<file path="config.mk">
export PLATFORM = ihp-sg13g2
export DESIGN_NAME = hazard_controller_flat
export DESIGN_NICKNAME = d
export VERILOG_FILES = /design/src/rtl/hazard_pkg.sv /design/src/rtl/hazard_controller_if.sv /design/src/rtl/hazard_perf_counters.sv /design/src/rtl/hazard_controller.sv /design/src/flat_wrapper.sv
export SDC_FILE = /design/constraint.sdc
export NUM_CORES = 1
export LEC_CHECK = 0
export ABC_AREA = 1
export BUFFER_PORTS_ARGS = -buffer_cell sg13g2_buf_2
export CAP_MARGIN = 10
export CORE_MARGIN = 18
export CORE_UTILIZATION = 41
export CTS_BUF_LIST = sg13g2_buf_16
export DETAILED_ROUTE_END_ITERATION = 12
export PLACE_DENSITY = 0.95
export SKIP_LAST_GASP = 1
export SYNTH_ARGS = -nofsm -noshare
export SYNTH_HDL_FRONTEND = slang
export SYNTH_SLANG_ARGS = --single-unit
</file>
<file path="constraint.sdc">
create_clock -name clk -period 1.8 [get_ports clk]
set_input_delay 0.36 -clock clk [delete_from_list [all_inputs] [get_ports clk]]
set_output_delay 0.36 -clock clk [all_outputs]
set_load 0.02 [all_outputs]
</file>
<file path="src/rtl/hazard_pkg.sv">
// Shared types and constants for the pipeline hazard controller.
package hazard_pkg;

    localparam int REG_IDX_W          = 5;
    localparam int DIV_MAX_CYCLES_DEF = 40;

    typedef enum logic {
        RUN      = 1'b0,
        DIV_WAIT = 1'b1
    } state_t;

    // Stage-control bundle in the order the pipeline consumes it.
    typedef struct packed {
        logic pc_write;
        logic if_id_write;
        logic if_id_flush;
        logic id_ex_write;
        logic id_ex_bubble;
        logic ex_mem_bubble;
        logic div_start;
    } ctrl_t;

    function automatic ctrl_t ctrl_normal();
        ctrl_t c;
        c = '0;
        c.pc_write    = 1'b1;
        c.if_id_write = 1'b1;
        c.id_ex_write = 1'b1;
        return c;
    endfunction

endpackage

</file>
<file path="src/rtl/hazard_controller_if.sv">
// ID-side hazard inputs and pipeline-control outputs of hazard_controller.
interface hazard_controller_if #(
    parameter int CNT_W = 32
);
    import hazard_pkg::*;

    logic [REG_IDX_W-1:0] id_rs1;
    logic [REG_IDX_W-1:0] id_rs2;
    logic                 id_uses_rs1;
    logic                 id_uses_rs2;
    logic                 ex_mem_read;
    logic [REG_IDX_W-1:0] ex_rd;
    logic                 ex_is_div;
    logic                 ex_branch_taken;
    logic                 div_done;

    logic                 pc_write;
    logic                 if_id_write;
    logic                 if_id_flush;
    logic                 id_ex_write;
    logic                 id_ex_bubble;
    logic                 ex_mem_bubble;
    logic                 div_start;
    logic                 div_timeout;
    logic [CNT_W-1:0]     load_stall_cnt;
    logic [CNT_W-1:0]     div_stall_cnt;
    logic [CNT_W-1:0]     flush_cnt;

    modport master (
        output id_rs1, id_rs2, id_uses_rs1, id_uses_rs2, ex_mem_read, ex_rd,
               ex_is_div, ex_branch_taken, div_done,
        input  pc_write, if_id_write, if_id_flush, id_ex_write, id_ex_bubble,
               ex_mem_bubble, div_start, div_timeout,
               load_stall_cnt, div_stall_cnt, flush_cnt
    );

    modport slave (
        input  id_rs1, id_rs2, id_uses_rs1, id_uses_rs2, ex_mem_read, ex_rd,
               ex_is_div, ex_branch_taken, div_done,
        output pc_write, if_id_write, if_id_flush, id_ex_write, id_ex_bubble,
               ex_mem_bubble, div_start, div_timeout,
               load_stall_cnt, div_stall_cnt, flush_cnt
    );

endinterface

</file>
<file path="src/rtl/hazard_perf_counters.sv">
// Three saturating event counters: [0] load-use stalls, [1] divide freeze cycles, [2] flushes.
module hazard_perf_counters #(
    parameter int CNT_W = 32
) (
    input  logic                  clk,
    input  logic                  rst_n,
    input  logic [2:0]            inc,
    output logic [2:0][CNT_W-1:0] cnt
);

    generate
        for (genvar gi = 0; gi < 3; gi++) begin : g_cnt
            logic [CNT_W-1:0] cnt_q;
            logic [CNT_W-1:0] cnt_d;

            always_comb begin
                cnt_d = cnt_q;
                if (inc[gi] && (cnt_q != {CNT_W{1'b1}})) begin
                    cnt_d = cnt_q + 1'b1;
                end
            end

            always_ff @(posedge clk or negedge rst_n) begin
                if (!rst_n) begin
                    cnt_q <= '0;
                end else begin
                    cnt_q <= cnt_d;
                end
            end

            assign cnt[gi] = cnt_q;
        end
    endgenerate

endmodule

</file>
<file path="src/rtl/hazard_controller.sv">
// Pipeline sequencing: load-use stalls, branch flushes and divider freeze/watchdog.
// Perf counters are built only when HAZARD_PERF_CNT_EN is defined; otherwise they read 0.
module hazard_controller
    import hazard_pkg::*;
#(
    parameter int DIV_MAX_CYCLES = DIV_MAX_CYCLES_DEF,
    parameter int CNT_W          = 32
) (
    input  logic              clk,
    input  logic              rst_n,
    hazard_controller_if.slave hz
);

    localparam int DCNT_W = (DIV_MAX_CYCLES > 2) ? $clog2(DIV_MAX_CYCLES) : 1;
    localparam logic [DCNT_W-1:0] DCNT_LAST = DCNT_W'(DIV_MAX_CYCLES - 1);

    state_t            state_q, state_d;
    logic [DCNT_W-1:0] cnt_q, cnt_d;
    logic              timeout_q, timeout_d;
    logic              load_use;
    ctrl_t             ctrl;

    assign load_use = hz.ex_mem_read && (hz.ex_rd != '0) &&
                      ((hz.id_uses_rs1 && (hz.ex_rd == hz.id_rs1)) ||
                       (hz.id_uses_rs2 && (hz.ex_rd == hz.id_rs2)));

    always_comb begin
        state_d   = state_q;
        cnt_d     = cnt_q;
        timeout_d = timeout_q;
        ctrl      = ctrl_normal();
        unique case (state_q)
            RUN: begin
                if (hz.ex_is_div) begin
                    ctrl.pc_write      = 1'b0;
                    ctrl.if_id_write   = 1'b0;
                    ctrl.id_ex_write   = 1'b0;
                    ctrl.ex_mem_bubble = 1'b1;
                    ctrl.div_start     = 1'b1;
                    cnt_d              = '0;
                    state_d            = DIV_WAIT;
                end else if (hz.ex_branch_taken) begin
                    ctrl.if_id_flush  = 1'b1;
                    ctrl.id_ex_bubble = 1'b1;
                end else if (load_use) begin
                    ctrl.pc_write     = 1'b0;
                    ctrl.if_id_write  = 1'b0;
                    ctrl.id_ex_bubble = 1'b1;
                end
            end
            DIV_WAIT: begin
                // Done wins over the watchdog when both land in the same cycle.
                if (hz.div_done) begin
                    state_d = RUN;
                end else if (cnt_q == DCNT_LAST) begin
                    timeout_d = 1'b1;
                    state_d   = RUN;
                end else begin
                    ctrl.pc_write      = 1'b0;
                    ctrl.if_id_write   = 1'b0;
                    ctrl.id_ex_write   = 1'b0;
                    ctrl.ex_mem_bubble = 1'b1;
                    cnt_d              = cnt_q + 1'b1;
                end
            end
            default: state_d = RUN;
        endcase
        // Outputs must show the neutral pattern for the whole time reset is held.
        if (!rst_n) begin
            ctrl = ctrl_normal();
        end
    end

    always_ff @(posedge clk or negedge rst_n) begin
        if (!rst_n) begin
            state_q   <= RUN;
            cnt_q     <= '0;
            timeout_q <= 1'b0;
        end else begin
            state_q   <= state_d;
            cnt_q     <= cnt_d;
            timeout_q <= timeout_d;
        end
    end

    assign hz.pc_write      = ctrl.pc_write;
    assign hz.if_id_write   = ctrl.if_id_write;
    assign hz.if_id_flush   = ctrl.if_id_flush;
    assign hz.id_ex_write   = ctrl.id_ex_write;
    assign hz.id_ex_bubble  = ctrl.id_ex_bubble;
    assign hz.ex_mem_bubble = ctrl.ex_mem_bubble;
    assign hz.div_start     = ctrl.div_start;
    assign hz.div_timeout   = timeout_q;

`ifdef HAZARD_PERF_CNT_EN
    logic [2:0]            perf_inc;
    logic [2:0][CNT_W-1:0] perf_cnt;

    // Rule-3 is the only case with PC held but ID/EX loading; a freeze holds ID/EX.
    assign perf_inc[0] = ~ctrl.pc_write & ctrl.id_ex_write;
    assign perf_inc[1] = ~ctrl.id_ex_write;
    assign perf_inc[2] = ctrl.if_id_flush;

    hazard_perf_counters #(
        .CNT_W (CNT_W)
    ) u_perf (
        .clk   (clk),
        .rst_n (rst_n),
        .inc   (perf_inc),
        .cnt   (perf_cnt)
    );

    assign hz.load_stall_cnt = perf_cnt[0];
    assign hz.div_stall_cnt  = perf_cnt[1];
    assign hz.flush_cnt      = perf_cnt[2];
`else
    assign hz.load_stall_cnt = {CNT_W{1'b0}};
    assign hz.div_stall_cnt  = {CNT_W{1'b0}};
    assign hz.flush_cnt      = {CNT_W{1'b0}};
`endif

endmodule

</file>
<file path="src/flat_wrapper.sv">
// flat-port wrapper written by rule: the top's interface ports become plain ports
module hazard_controller_flat import hazard_pkg::*;
#(
    parameter int DIV_MAX_CYCLES = DIV_MAX_CYCLES_DEF,
    parameter int CNT_W          = 32
)
  (clk, rst_n, hz_id_rs1, hz_id_rs2, hz_id_uses_rs1, hz_id_uses_rs2, hz_ex_mem_read, hz_ex_rd, hz_ex_is_div, hz_ex_branch_taken, hz_div_done, hz_pc_write, hz_if_id_write, hz_if_id_flush, hz_id_ex_write, hz_id_ex_bubble, hz_ex_mem_bubble, hz_div_start, hz_div_timeout, hz_load_stall_cnt, hz_div_stall_cnt, hz_flush_cnt);
  hazard_controller_if #(.CNT_W(CNT_W)) hz_i ();
  input  logic clk;
  input  logic rst_n;
  input wire logic [$bits(hz_i.id_rs1)-1:0] hz_id_rs1;
  input wire logic [$bits(hz_i.id_rs2)-1:0] hz_id_rs2;
  input wire logic [$bits(hz_i.id_uses_rs1)-1:0] hz_id_uses_rs1;
  input wire logic [$bits(hz_i.id_uses_rs2)-1:0] hz_id_uses_rs2;
  input wire logic [$bits(hz_i.ex_mem_read)-1:0] hz_ex_mem_read;
  input wire logic [$bits(hz_i.ex_rd)-1:0] hz_ex_rd;
  input wire logic [$bits(hz_i.ex_is_div)-1:0] hz_ex_is_div;
  input wire logic [$bits(hz_i.ex_branch_taken)-1:0] hz_ex_branch_taken;
  input wire logic [$bits(hz_i.div_done)-1:0] hz_div_done;
  output wire logic [$bits(hz_i.pc_write)-1:0] hz_pc_write;
  output wire logic [$bits(hz_i.if_id_write)-1:0] hz_if_id_write;
  output wire logic [$bits(hz_i.if_id_flush)-1:0] hz_if_id_flush;
  output wire logic [$bits(hz_i.id_ex_write)-1:0] hz_id_ex_write;
  output wire logic [$bits(hz_i.id_ex_bubble)-1:0] hz_id_ex_bubble;
  output wire logic [$bits(hz_i.ex_mem_bubble)-1:0] hz_ex_mem_bubble;
  output wire logic [$bits(hz_i.div_start)-1:0] hz_div_start;
  output wire logic [$bits(hz_i.div_timeout)-1:0] hz_div_timeout;
  output wire logic [$bits(hz_i.load_stall_cnt)-1:0] hz_load_stall_cnt;
  output wire logic [$bits(hz_i.div_stall_cnt)-1:0] hz_div_stall_cnt;
  output wire logic [$bits(hz_i.flush_cnt)-1:0] hz_flush_cnt;
  assign hz_i.id_rs1 = hz_id_rs1;
  assign hz_i.id_rs2 = hz_id_rs2;
  assign hz_i.id_uses_rs1 = hz_id_uses_rs1;
  assign hz_i.id_uses_rs2 = hz_id_uses_rs2;
  assign hz_i.ex_mem_read = hz_ex_mem_read;
  assign hz_i.ex_rd = hz_ex_rd;
  assign hz_i.ex_is_div = hz_ex_is_div;
  assign hz_i.ex_branch_taken = hz_ex_branch_taken;
  assign hz_i.div_done = hz_div_done;
  assign hz_pc_write = hz_i.pc_write;
  assign hz_if_id_write = hz_i.if_id_write;
  assign hz_if_id_flush = hz_i.if_id_flush;
  assign hz_id_ex_write = hz_i.id_ex_write;
  assign hz_id_ex_bubble = hz_i.id_ex_bubble;
  assign hz_ex_mem_bubble = hz_i.ex_mem_bubble;
  assign hz_div_start = hz_i.div_start;
  assign hz_div_timeout = hz_i.div_timeout;
  assign hz_load_stall_cnt = hz_i.load_stall_cnt;
  assign hz_div_stall_cnt = hz_i.div_stall_cnt;
  assign hz_flush_cnt = hz_i.flush_cnt;
  hazard_controller #(.DIV_MAX_CYCLES(DIV_MAX_CYCLES), .CNT_W(CNT_W)) u_core (.clk(clk), .rst_n(rst_n), .hz(hz_i));
endmodule
</file>
# Word level (Yosys, flattened, before mapping)
# Index checks and enable logic that the tools add are counted.
# totals
regBits	8
input_bits	23
output_inout_bits	104
elab_cells	49
# classes
addsub	1
eq_ne	6
mux	29
n_bitwise	2
reduce_logical	8
# ops
op	count
2-to-1 mux 6 bit	3
2-to-1 mux 1 bit	14
2-to-1 mux 2 bit	6
one-hot mux 6 bit (2 select lines)	1
equality test 5 bit	2
2-to-1 mux 7 bit	1
adder 6 x 1 -> 6 bit (second input constant)	1
equality test 6 bit (second input constant)	1
inequality test 2 bit (second input constant)	3
one-hot mux 1 bit (2 select lines)	3
AND reduction 3 bit	2
nonzero test 5 bit	1
logical AND 1 bit	4
one-hot mux 2 bit (2 select lines)	1
inverter 1 bit	2
logical OR 1 bit	1

# Logic depth before layout (Yosys ltp)
# Gate-level depths: netlist of the first run.
# logic_depth
ltp_word	9
ltp_mapped	10
mapped_depth_nobuf	9

# Least setup slack after synthesis of the first run
# No wires, ideal clock.
# synth_timing
path_kind	flip-flop to output port
from	register u_core.cnt_q[0]
to	output port hz_pc_write
arrival_ps	1063
path_slack_ps	377
stages_incl_launch_ff	9
cell_sequence	dfrbpq_1 -> nand2_2 -> nor2_2 -> nand2_2 -> nand3_1 -> nand2_2 -> nand2_2 -> nor2b_1 -> buf_1
# synth_between
elab_chain_len	5
# synth_rtl
element	line_no	rtl
start: declaration	hazard_controller.sv:18	logic [DCNT_W-1:0] cnt_q, cnt_d;
start signal: assignment	hazard_controller.sv:81	cnt_q <= cnt_d;
equality test 6 bit	hazard_controller.sv:55	end else if (cnt_q == DCNT_LAST) begin
2-to-1 mux 2 bit	hazard_controller.sv:55	
2-to-1 mux 2 bit	hazard_controller.sv:53	if (hz.div_done) begin
one-hot mux 2 bit (2 select lines)	hazard_controller.sv:32	unique case (state_q)
2-to-1 mux 7 bit	hazard_controller.sv:69	if (!rst_n) begin
end: declaration	flat_wrapper.sv:20	output wire logic [$bits(hz_i.pc_write)-1:0] hz_pc_write;
# Every way passes these cells.

# Final worst setup path of the first run
# layout_timing
from	input port hz_ex_rd[1]
to	output port hz_pc_write
# layout_between
elab_chain_len	9
elab_cells_between_ends	13
# layout_rtl
element	line_no	rtl
start: declaration	flat_wrapper.sv:16	input wire logic [$bits(hz_i.ex_rd)-1:0] hz_ex_rd;
equality test 5 bit, on equally long branches	hazard_controller.sv:24, hazard_controller.sv:25	
logical AND 1 bit, on equally long branches	hazard_controller.sv:24, hazard_controller.sv:25	
logical OR 1 bit	hazard_controller.sv:24	((hz.id_uses_rs1 && (hz.ex_rd == hz.id_rs1)) ||
logical AND 1 bit *	hazard_controller.sv:23	assign load_use = hz.ex_mem_read && (hz.ex_rd != '0) &&
2-to-1 mux 2 bit *	hazard_controller.sv:45	end else if (load_use) begin
2-to-1 mux 2 bit *	hazard_controller.sv:42	end else if (hz.ex_branch_taken) begin
2-to-1 mux 2 bit *	hazard_controller.sv:34	if (hz.ex_is_div) begin
one-hot mux 2 bit (2 select lines) *	hazard_controller.sv:32	
2-to-1 mux 7 bit *	hazard_controller.sv:69	
# Every way passes the cells marked *; elsewhere a longest branch is shown, timed or not.

==> results of run 1 <==
-- routing by layer --
layer,vias to the layer above,global-route usage,share of wire
Metal5,-,0,0
Metal2,356,0.1693,0.57
Metal1,476,-,-
Metal4,0,0.001384,0.026
Metal3,18,0.09100,0.40
-- cell usage in the layout, fill, tap and decap left out, drive strengths merged --
cell type | Yosys | routed
a21oi | 7 | 7
a22oi | 1 | 1
buf | 97 | 35
dfrbpq | 8 | 8
inv | 17 | 17
nand2 | 30 | 30
nand2b | 3 | 3
nand3 | 4 | 4
nand3b | 2 | 2
nand4 | 1 | 1
nor2 | 9 | 9
nor2b | 8 | 8
nor3 | 1 | 1
nor4 | 1 | 1
o21ai | 2 | 2
tielo | 1 | 96
xor2 | 4 | 4
-- power by group through the flow --
stage                     logic [uW]  registers (uW)  clock network (uW)
after CTS                        199             308                 302
after detailed placement         197             309                   0
after global placement           193             307                   0
final                            212             308                 300
after global routing             236             312                 307
after floorplan                  194             305                   0
-- through the flow --
stage / cells / hold slack [ns] / setup slack [ns]
4_1_cts: 229 / 0.2871 / 0.3489
5_1_grt: 229 / 0.3074 / 0.2638
2_1_floorplan: 291 / 0.2597 / 0.3774
6_report: 229 / 0.2847 / 0.3454
3_5_place_dp: 226 / 0.2812 / 0.3505
3_3_place_gp: 226 / 0.2691 / 0.4130
-- synth_stat cells, drive strengths merged, types with 2 or more instances --
cell	instances	area share
inv	17	0.050
nand2b	3	0.015
xor2	4	0.031
dfrbpq	8	0.21
nand2	30	0.13
nor2	9	0.037
a21oi	7	0.034
buf	97	0.38
nand3b	2	0.014
nand3	4	0.020
o21ai	2	0.0098
nor2b	8	0.041
-- cell type report --
cell class	instances	share of cell area
Tie cell	96	0.3084
Multi-Input combinational cell	73	0.2900
Sequential cell	8	0.1735
Clock buffer	3	0.06024
Timing Repair Buffer	32	0.1269
Inverter	17	0.04096
-- final timing paths --
check | end | cells past startpoint
max | hz_pc_write | 11
min | u_core.hz.div_timeout$_DFFE_PN0P_ | 1
max reg2reg | u_core.cnt_q[3]$_DFFE_PN0P_ | 8
min reg2reg | u_core.hz.div_timeout$_DFFE_PN0P_ | 1
max in group asynchronous | u_core.cnt_q[3]$_DFFE_PN0P_ | 2
min in group asynchronous | u_core.hz.div_timeout$_DFFE_PN0P_ | 1
-- logic make-up (layout without fill, tap and decap cells) --
| logic type | count (synthesis) | in the layout | synth area share |
|---|---|---|---|
| XOR/XNOR | 4 | 4 | 0.03137 |
| flip-flops | 8 | 8 | 0.2118 |
| other | 1 | 96 | 0.003922 |
| buffers and inverters | 114 | 52 | 0.4304 |
| AND/OR/NAND/NOR | 59 | 59 | 0.2726 |
| AO/OA/AOI/OAI | 10 | 10 | 0.04998 |
-- flip-flops by register name, summed over array words and instances (netlist names) --
name / count
u_core.cnt_q: 6
u_core.state_q: 1
u_core.hz.div_timeout: 1
==> results.json, run 1 <==
{
  "io_pins": 127,
  "grt_overflow": 0,
  "tns_ns": 0,
  "end_kind": "primary output",
  "dp_hpwl_mm": 4.602,
  "dr_wl_metal4_um": 129,
  "clock_skew_ns": 0.001235,
  "gr-usage-all-layers": 0.06268,
  "final_antenna_net_count": 0,
  "syn_area_per_cell_sq_um": 9.442,
  "power_frac_comb": 0.259,
  "startpoint": "hz_ex_rd[1]",
  "switching_share": 0.2863,
  "wl_per_cell_um": 21.87,
  "num-fill-cells": 265,
  "relSlewSlack": 0.9169,
  "worstPathMaxFanout": 3,
  "multiInputGateArea_sq_um": 655.0,
  "gp_congestion": 0.5935,
  "crit_buf_inv": 3,
  "pwr-share-seq": 0.375,
  "n_antenna_cell": 0,
  "cts_max_level": 1,
  "power_frac_clock": 0.366,
  "critPathTopFamily": "simple AND/OR/NAND/NOR gates",
  "grt_max_degree": 9,
  "route.metal3.wl_mm": 2.008,
  "drv_fanout": 0,
  "fin_util": 0.5269,
  "reg2reg_from": "u_core.cnt_q[0]$_DFFE_PN0P_",
  "cp.required_ns": 1.44,
  "placed_cell_area_sq_um": 2123,
  "dieArea_sq_um": 10650,
  "vias_per_cell": 3.712,
  "ir_drop_uv": 685.4,
  "period_share": 0.8081,
  "cts_tree": "built",
  "clock_sinks": 8,
  "tapCellCount": 0,
  "p_sw_uw": 235.0,
  "cts_made_buffers": 3,
  "cpMostUsedCell": "nand2_1",
  "rsz0062_at_grt": "no",
  "final_area_sq_um": 2259,
  "tightest_slew_ns": 0.2083,
  "core-area_sq_um": 4287,
  "worstHoldStart": "u_core.hz.div_timeout$_DFFE_PN0P_",
  "path_cells": "buf_2 -> inv_1 -> nand2_1 -> nand2_1 -> nor2_1 -> nand3_1 -> nand2_1 -> nand2_1 -> nor2b_1 -> nor2b_1 -> buf_2",
  "vias": 850,
  "clk_pin_slew_ns": 0.02,
  "areaGrowthSynthToFinish_pct": 22.06,
  "cp-start-kind": "primary input",
  "post_cts_resized": 0,
  "synthDistinctLibCells": 20,
  "clockBufferDepth": 2,
  "clkLatencyLatePin_ns": 0.12,
  "period_minus_slack_ns": 1.455,
  "rows": 17,
  "ctsHoldBuffers": 0,
  "grt_first_pass_wirelength_mm": 7.120,
  "cp_slowest_cell": "nand3_1",
  "root_buffer": "buf_16",
  "port_buffers": 30,
  "ys.flop_type": "dfrbpq_1",
  "start_util": 0.4317,
  "critical_path_class": "primary input to primary output",
  "hold_viol": 0,
  "ys_seq_area_frac": 0.2118,
  "syn_inst": 196,
  "seq_area_sq_um": 391.9,
  "ys_seq_elements": 8,
  "yosysWarnings": 1,
  "reg2reg_setup_slack_ns": 0.67,
  "cts_setup_buffers": 0,
  "dr.first_iter.drc_count": 37,
  "slew_violations": 0,
  "routed_wl_mm": 5.008,
  "drc": 0,
  "critPathArrivalTime_ns": 1.09,
  "finalPower_uw": 820.8,
  "die_h_um": 103.2,
  "hold_path_class": "flip-flop to flip-flop",
  "clock.fmax_mhz": 687.5,
  "setup_viol": 0,
  "die_w_um": 103.2,
  "critical_path.max_stage_delay_ns": 0.10,
  "antenna_found_initial": 0,
  "wl_metal2_mm": 2.870,
  "syn_area_sq_um": 1851,
  "p_leak_uw": 0.1338,
  "power_density_nw_per_um2": 363.4,
  "drive_above_1_share": 0.1747,
  "first_pass_iters": 4,
  "cap_violations": 0,
  "nets": 254,
  "internal_power_uw": 585.7,
  "status": "complete, no violations",
  "first_global_vias": 900
}
No activity file was read; power rests on OpenSTA's default activity.
==> run 2: changes to the inputs <==
Settings changed: ABC_AREA 1 to 0, CORE_UTILIZATION 41 to 37, PLACE_DENSITY 0.95 to 0.94.
Clock period 1.8 ns to 1.5 ns, I/O delays scaled along.
==> run 2 against run 1 <==
  * Cell count decreased by 10%
  * First-iteration DRC count decreased by 8.1%
  * Design area decreased by 1.4%
  * Total power increased by 23%
  * Clock power increased by 20%
  * Non-clock buffer count increased by 2
  * Critical path depth decreased by 4
  * Synthesized cell count decreased by 12%
  * Wire length decreased by 3.5%
  * Hold slack got worse by 0.0049 ns
  * Global-route usage decreased by 0.66 points
==> results.json, run 2 <==
{
  "status": "complete, no violations",
  "cp-start-kind": "primary input",
  "syn_area_per_cell_sq_um": 10.45,
  "dieArea_sq_um": 11170,
  "clk_pin_slew_ns": 0.02,
  "synthDistinctLibCells": 25,
  "gr-usage-all-layers": 0.05611,
  "wl_per_cell_um": 23.47,
  "clockBufferDepth": 2,
  "cap_violations": 0,
  "final_antenna_net_count": 0,
  "clock.fmax_mhz": 685.2,
  "slew_violations": 0,
  "first_pass_iters": 4,
  "cts_tree": "built",
  "ctsHoldBuffers": 0,
  "layout_common_cells": "tielo (96), buf_2 (30), xor2_1 (9)",
  "worstPathMaxFanout": 3,
  "setup_viol": 0,
  "dp_hpwl_mm": 4.421,
  "cts_made_buffers": 3,
  "critPathArrivalTime_ns": 1.16,
  "relSlewSlack": 0.9143,
  "nets": 231,
  "root_buffer": "buf_16",
  "clock_skew_ns": 0.0006087,
  "syn_area_sq_um": 1798,
  "start_util": 0.3823,
  "layout_commonest_cell": "tielo",
  "tns_ns": 0,
  "finalHoldWorstSlack_ns": 0.2798,
  "critical_path_class": "primary input to primary output",
  "final_area_sq_um": 2226,
  "vias_per_cell": 3.631,
  "grt_overflow": 0,
  "ys_seq_area_frac": 0.2180,
  "synth_area_leaders": "buf_1 (40%), dfrbpq_1 (22%), xor2_1 (7.3%)",
  "p_leak_uw": 0.1626,
  "routed_wl_mm": 4.834,
  "antenna_found_initial": 0,
  "hold_viol": 0,
  "synth_most_common_cell": "buf_1",
  "vias": 748,
  "largest_reg_flops": 6,
  "n_antenna_cell": 0,
  "synth_top_area_frac": 0.3956,
  "grt_first_pass_wirelength_mm": 6.624,
  "fin_cells": 206,
  "rows": 18,
  "synthTopCellsByCount": "buf_1 (98), xor2_1 (9), dfrbpq_1 (8)",
  "ys_seq_elements": 8,
  "power_density_nw_per_um2": 453.3,
  "cts_max_level": 1,
  "largest_register": "u_core.cnt_q",
  "areaGrowthSynthToFinish_pct": 23.81,
  "hold_path_class": "flip-flop to flip-flop",
  "yosysTopAreaCell": "buf_1",
  "drive_above_1_share": 0.1796,
  "dp.cells": 202,
  "first_global_vias": 830,
  "core-area_sq_um": 4703,
  "die_h_um": 105.7,
  "gp_congestion": 0.6196,
  "dr.first_iter.drc_count": 34,
  "finalPower_uw": 1009,
  "clock_sinks": 8,
  "drv_fanout": 0,
  "cp.required_ns": 1.20,
  "clkLatencyLatePin_ns": 0.12,
  "end_kind": "primary output",
  "ys.flop_type": "dfrbpq_1",
  "grt_max_degree": 9,
  "tightest_slew_ns": 0.2148,
  "period_share": 0.9730,
  "syn_inst": 172,
  "tapCellCount": 0,
  "ir_drop_uv": 2032,
  "drc": 0,
  "period_minus_slack_ns": 1.459,
  "io_pins": 127,
  "placed_cell_area_sq_um": 2070,
  "yosysWarnings": 1,
  "die_w_um": 105.7,
  "port_buffers": 30
}
==> run 2: kinds of logic (layout without fill, tap and decap cells) <==
logic type / after synthesis / after routing / synth area share
XOR/XNOR: 13 / 13 / 0.1049
AO/OA/AOI/OAI: 11 / 11 / 0.06252
other: 1 / 96 / 0.004036
AND/OR/NAND/NOR: 32 / 32 / 0.1726
flip-flops: 8 / 8 / 0.2180
multiplexers: 2 / 2 / 0.02119
buffers and inverters: 105 / 44 / 0.4168
==> run 2: per-layer routing <==
layer	global-route usage	wire (um)	vias to the layer above
Metal2	0.1388	2548	305
Metal4	0.001768	74	0
Metal5	0	0	-
Metal3	0.09007	2211	12
Metal1	-	-	431
==> run 2: layout make-up <==
type	count	area, sq um
fill	293	2477
tie	96	696.7
multi-input combinational	58	660.4
sequential	8	393.7
timing repair buffer	34	301.2
clock buffer	3	136.1
inverter	7	38.10
==> run 2: worst max-delay path, stage by stage <==
cell,delay [ns]
buf_2,0.08
xor2_1,0.11
nor4_1,0.15
a22oi_1,0.14
nor4_2,0.17
o21ai_1,0.10
buf_2,0.11
==> run 2: worst paths after layout <==
check | start | to | slack, ns | cells past startpoint
worst max-delay path | hz_ex_rd[0] | hz_pc_write | 0.04 | 7
worst min-delay path | u_core.hz.div_timeout$_DFFE_PN0P_ | u_core.hz.div_timeout$_DFFE_PN0P_ | 0.28 | 1
worst max register to register | u_core.cnt_q[1]$_DFFE_PN0P_ | u_core.cnt_q[3]$_DFFE_PN0P_ | 0.47 | 5
worst min register to register | u_core.hz.div_timeout$_DFFE_PN0P_ | u_core.hz.div_timeout$_DFFE_PN0P_ | 0.28 | 1
max in group asynchronous | rst_n | u_core.cnt_q[0]$_DFFE_PN0P_ | 0.86 | 2
min in group asynchronous | rst_n | u_core.cnt_q[4]$_DFFE_PN0P_ | 0.62 | 2
==> run 2: what timing repair did <==
item | in CTS | in global routing
setup buffers | 0 | 1
setup endpoints to repair | 0 | 2
gates resized for setup | 0 | 2
==> run 2: per-stage QoR <==
step                setup WS (ns)  utilization
CTS                       0.01493       0.4691
global placement          0.05730       0.4402
finish                    0.04054       0.4734
floorplan                 0.08090            -
global route             -0.03007       0.4734
detailed placement        0.01599       0.4402
==> run 2: report_power, final <==
part / switching [uW] / total, uW / internal (uW)
clock network: 70.5 / 361 / 290
logic: 178 / 256 / 78.7
registers: 38.6 / 392 / 353
==> run 3: changes to the inputs <==
Settings changed: PLACE_DENSITY 0.94 to not set, PLACE_DENSITY_LB_ADDON set to 0.25.
==> run 3 against run 2 <==
  * Hold slack worse by 0.0031 ns
  * Register-to-register slack got worse by 0.06 ns
  * Total power fell by 0.16%
  * Clock power about the same
  * First-iteration DRC count down 38%
  * Setup slack better by 0.021 ns
  * Clock-buffer cell count stayed put
  * Fmax rose by 1.4%
  * Highest routed layer unchanged
==> results.json, run 3 (synthesis gave the netlist of run 2 again) <==
{
  "core-area_sq_um": 4703,
  "critical_path.max_stage_delay_ns": 0.16,
  "largest_register": "u_core.cnt_q",
  "nets": 233,
  "tapCellCount": 0,
  "clock.fmax_mhz": 695.1,
  "cp.required_ns": 1.20,
  "highest_layer": "Metal4",
  "path_depth": 7,
  "vias": 756,
  "root_buffer": "buf_16",
  "first_global_vias": 838,
  "cap_violations": 0,
  "path_cells": "buf_2 -> xor2_1 -> nor4_2 -> a22oi_1 -> nor4_2 -> o21ai_1 -> buf_2",
  "pre_cts_ws_ns": 0.05849,
  "clock_skew_ns": 0.0001389,
  "wl_per_cell_um": 22.31,
  "largest_reg_flops": 6,
  "worstSetupEndpoint": "hz_if_id_write",
  "die_h_um": 105.7,
  "dr_wl_metal4_um": 14,
  "cts_max_level": 1,
  "grt_first_pass_wirelength_mm": 6.415,
  "grt_max_degree": 9,
  "dp_hpwl_mm": 4.186,
  "wl_metal2_mm": 2.770,
  "first_pass_iters": 4,
  "slew_violations": 0,
  "dr.first_iter.drc_count": 21,
  "antenna_found_initial": 0,
  "vias_per_cell": 3.635,
  "drive_above_1_share": 0.1779,
  "status": "complete, no violations",
  "cp-start-kind": "primary input",
  "end_kind": "primary output",
  "relSlewSlack": 0.9173,
  "power_density_nw_per_um2": 447.9,
  "multiInputGateArea_sq_um": 671.3,
  "reg2reg_from": "u_core.cnt_q[1]$_DFFE_PN0P_",
  "rows": 18,
  "fin_util": 0.4784,
  "worstPathMaxFanout": 3,
  "finalHoldWorstSlack_ns": 0.2767,
  "crit_buf_inv": 2,
  "clockBufferDepth": 2,
  "fin_cells": 208,
  "critPathArrivalTime_ns": 1.14,
  "reg2reg_setup_slack_ns": 0.41,
  "drv_fanout": 0,
  "num-fill-cells": 302,
  "cts_made_buffers": 3,
  "layout_setup_ws_ns": 0.06128,
  "hold_path_class": "flip-flop to flip-flop",
  "period_share": 0.9591,
  "critical_path_class": "primary input to primary output",
  "layout_commonest_cell": "tielo",
  "placed_cell_area_sq_um": 2070,
  "port_buffers": 30,
  "critPathTopFamily": "simple AND/OR/NAND/NOR gates",
  "grt_overflow": 0,
  "dieArea_sq_um": 11170,
  "hold_viol": 0,
  "r2r_cells": 6,
  "io_pins": 127,
  "final_antenna_net_count": 0,
  "gr-usage-all-layers": 0.05506,
  "clk_pin_slew_ns": 0.02,
  "cts_tree": "built",
  "gp_congestion": 0.5677,
  "areaGrowthSynthToFinish_pct": 25.13,
  "n_antenna_cell": 0,
  "routed_wl_mm": 4.640,
  "period_minus_slack_ns": 1.439,
  "route.metal3.wl_mm": 1.855,
  "r2r_end": "u_core.cnt_q[3]$_DFFE_PN0P_",
  "p_leak_uw": 0.1589,
  "start_util": 0.3823,
  "clkLatencyLatePin_ns": 0.12,
  "startpoint": "hz_ex_rd[1]",
  "seq_area_sq_um": 391.9,
  "dp.cells": 202,
  "layout_common_cells": "tielo (96), buf_2 (30), xor2_1 (9)",
  "tightest_slew_ns": 0.2073,
  "cp_slowest_cell": "nor4_2",
  "ir_drop_uv": 2220,
  "final_area_sq_um": 2250,
  "setup_viol": 0,
  "die_w_um": 105.7,
  "drc": 0,
  "clock_sinks": 8
}
run 3: cell count changes in the layout (fill, tap and decap cells not counted):
cell	delta
buf_1	+2
dfrbpq_1	+1
dfrbpq_2	-1
nor4_1	-1
nor4_2	+1
run 3: per-stage QoR:
| step | TNS [ns] | power (uW) |
|---|---|---|
| finish | 0 | 1008 |
| global route | -0.02876 | 1058 |
| CTS | 0 | 993.4 |
| detailed placement | 0 | 628.2 |
| global placement | 0 | 627.1 |
| floorplan | 0 | 620.1 |
run 3: final cells by class:
class                      count  share of cell area
multi-input combinational     58              0.2984
sequential                     8              0.1742
inverter                       7             0.01694
tie                           96              0.3097
timing repair buffer          36              0.1403
clock buffer                   3             0.06048
run 3: routing by layer:
metal,up-vias,global-route usage
Metal5,-,0
Metal2,319,0.1551
Metal3,4,0.07550
Metal4,0,0
Metal1,433,-
run 3: power breakdown:
group | internal, uW | switching, uW
clock | 290 | 72.6
combinational | 80.4 | 177
sequential | 352 | 35.7
total | 723 | 285
run 3: how the worst min path moves through the flow:
stage / from / endpoint / slack (ns) / depth (start not counted)
floorplan: u_core.cnt_q[4]$_DFFE_PN0P_ / u_core.cnt_q[4]$_DFFE_PN0P_ / 0.28 / 1
finish: u_core.hz.div_timeout$_DFFE_PN0P_ / u_core.hz.div_timeout$_DFFE_PN0P_ / 0.28 / 1
detailed placement: u_core.hz.div_timeout$_DFFE_PN0P_ / u_core.hz.div_timeout$_DFFE_PN0P_ / 0.28 / 1
global route: u_core.hz.div_timeout$_DFFE_PN0P_ / u_core.hz.div_timeout$_DFFE_PN0P_ / 0.30 / 1
CTS: u_core.hz.div_timeout$_DFFE_PN0P_ / u_core.hz.div_timeout$_DFFE_PN0P_ / 0.28 / 1
global placement: u_core.hz.div_timeout$_DFFE_PN0P_ / u_core.hz.div_timeout$_DFFE_PN0P_ / 0.27 / 1
run 3: timing repair:
item	in CTS	in global routing
endpoints found under the hold margin	0	0
setup endpoints to repair	0	2
hold buffers	0	0
gates resized for setup	0	2
setup buffers	0	3
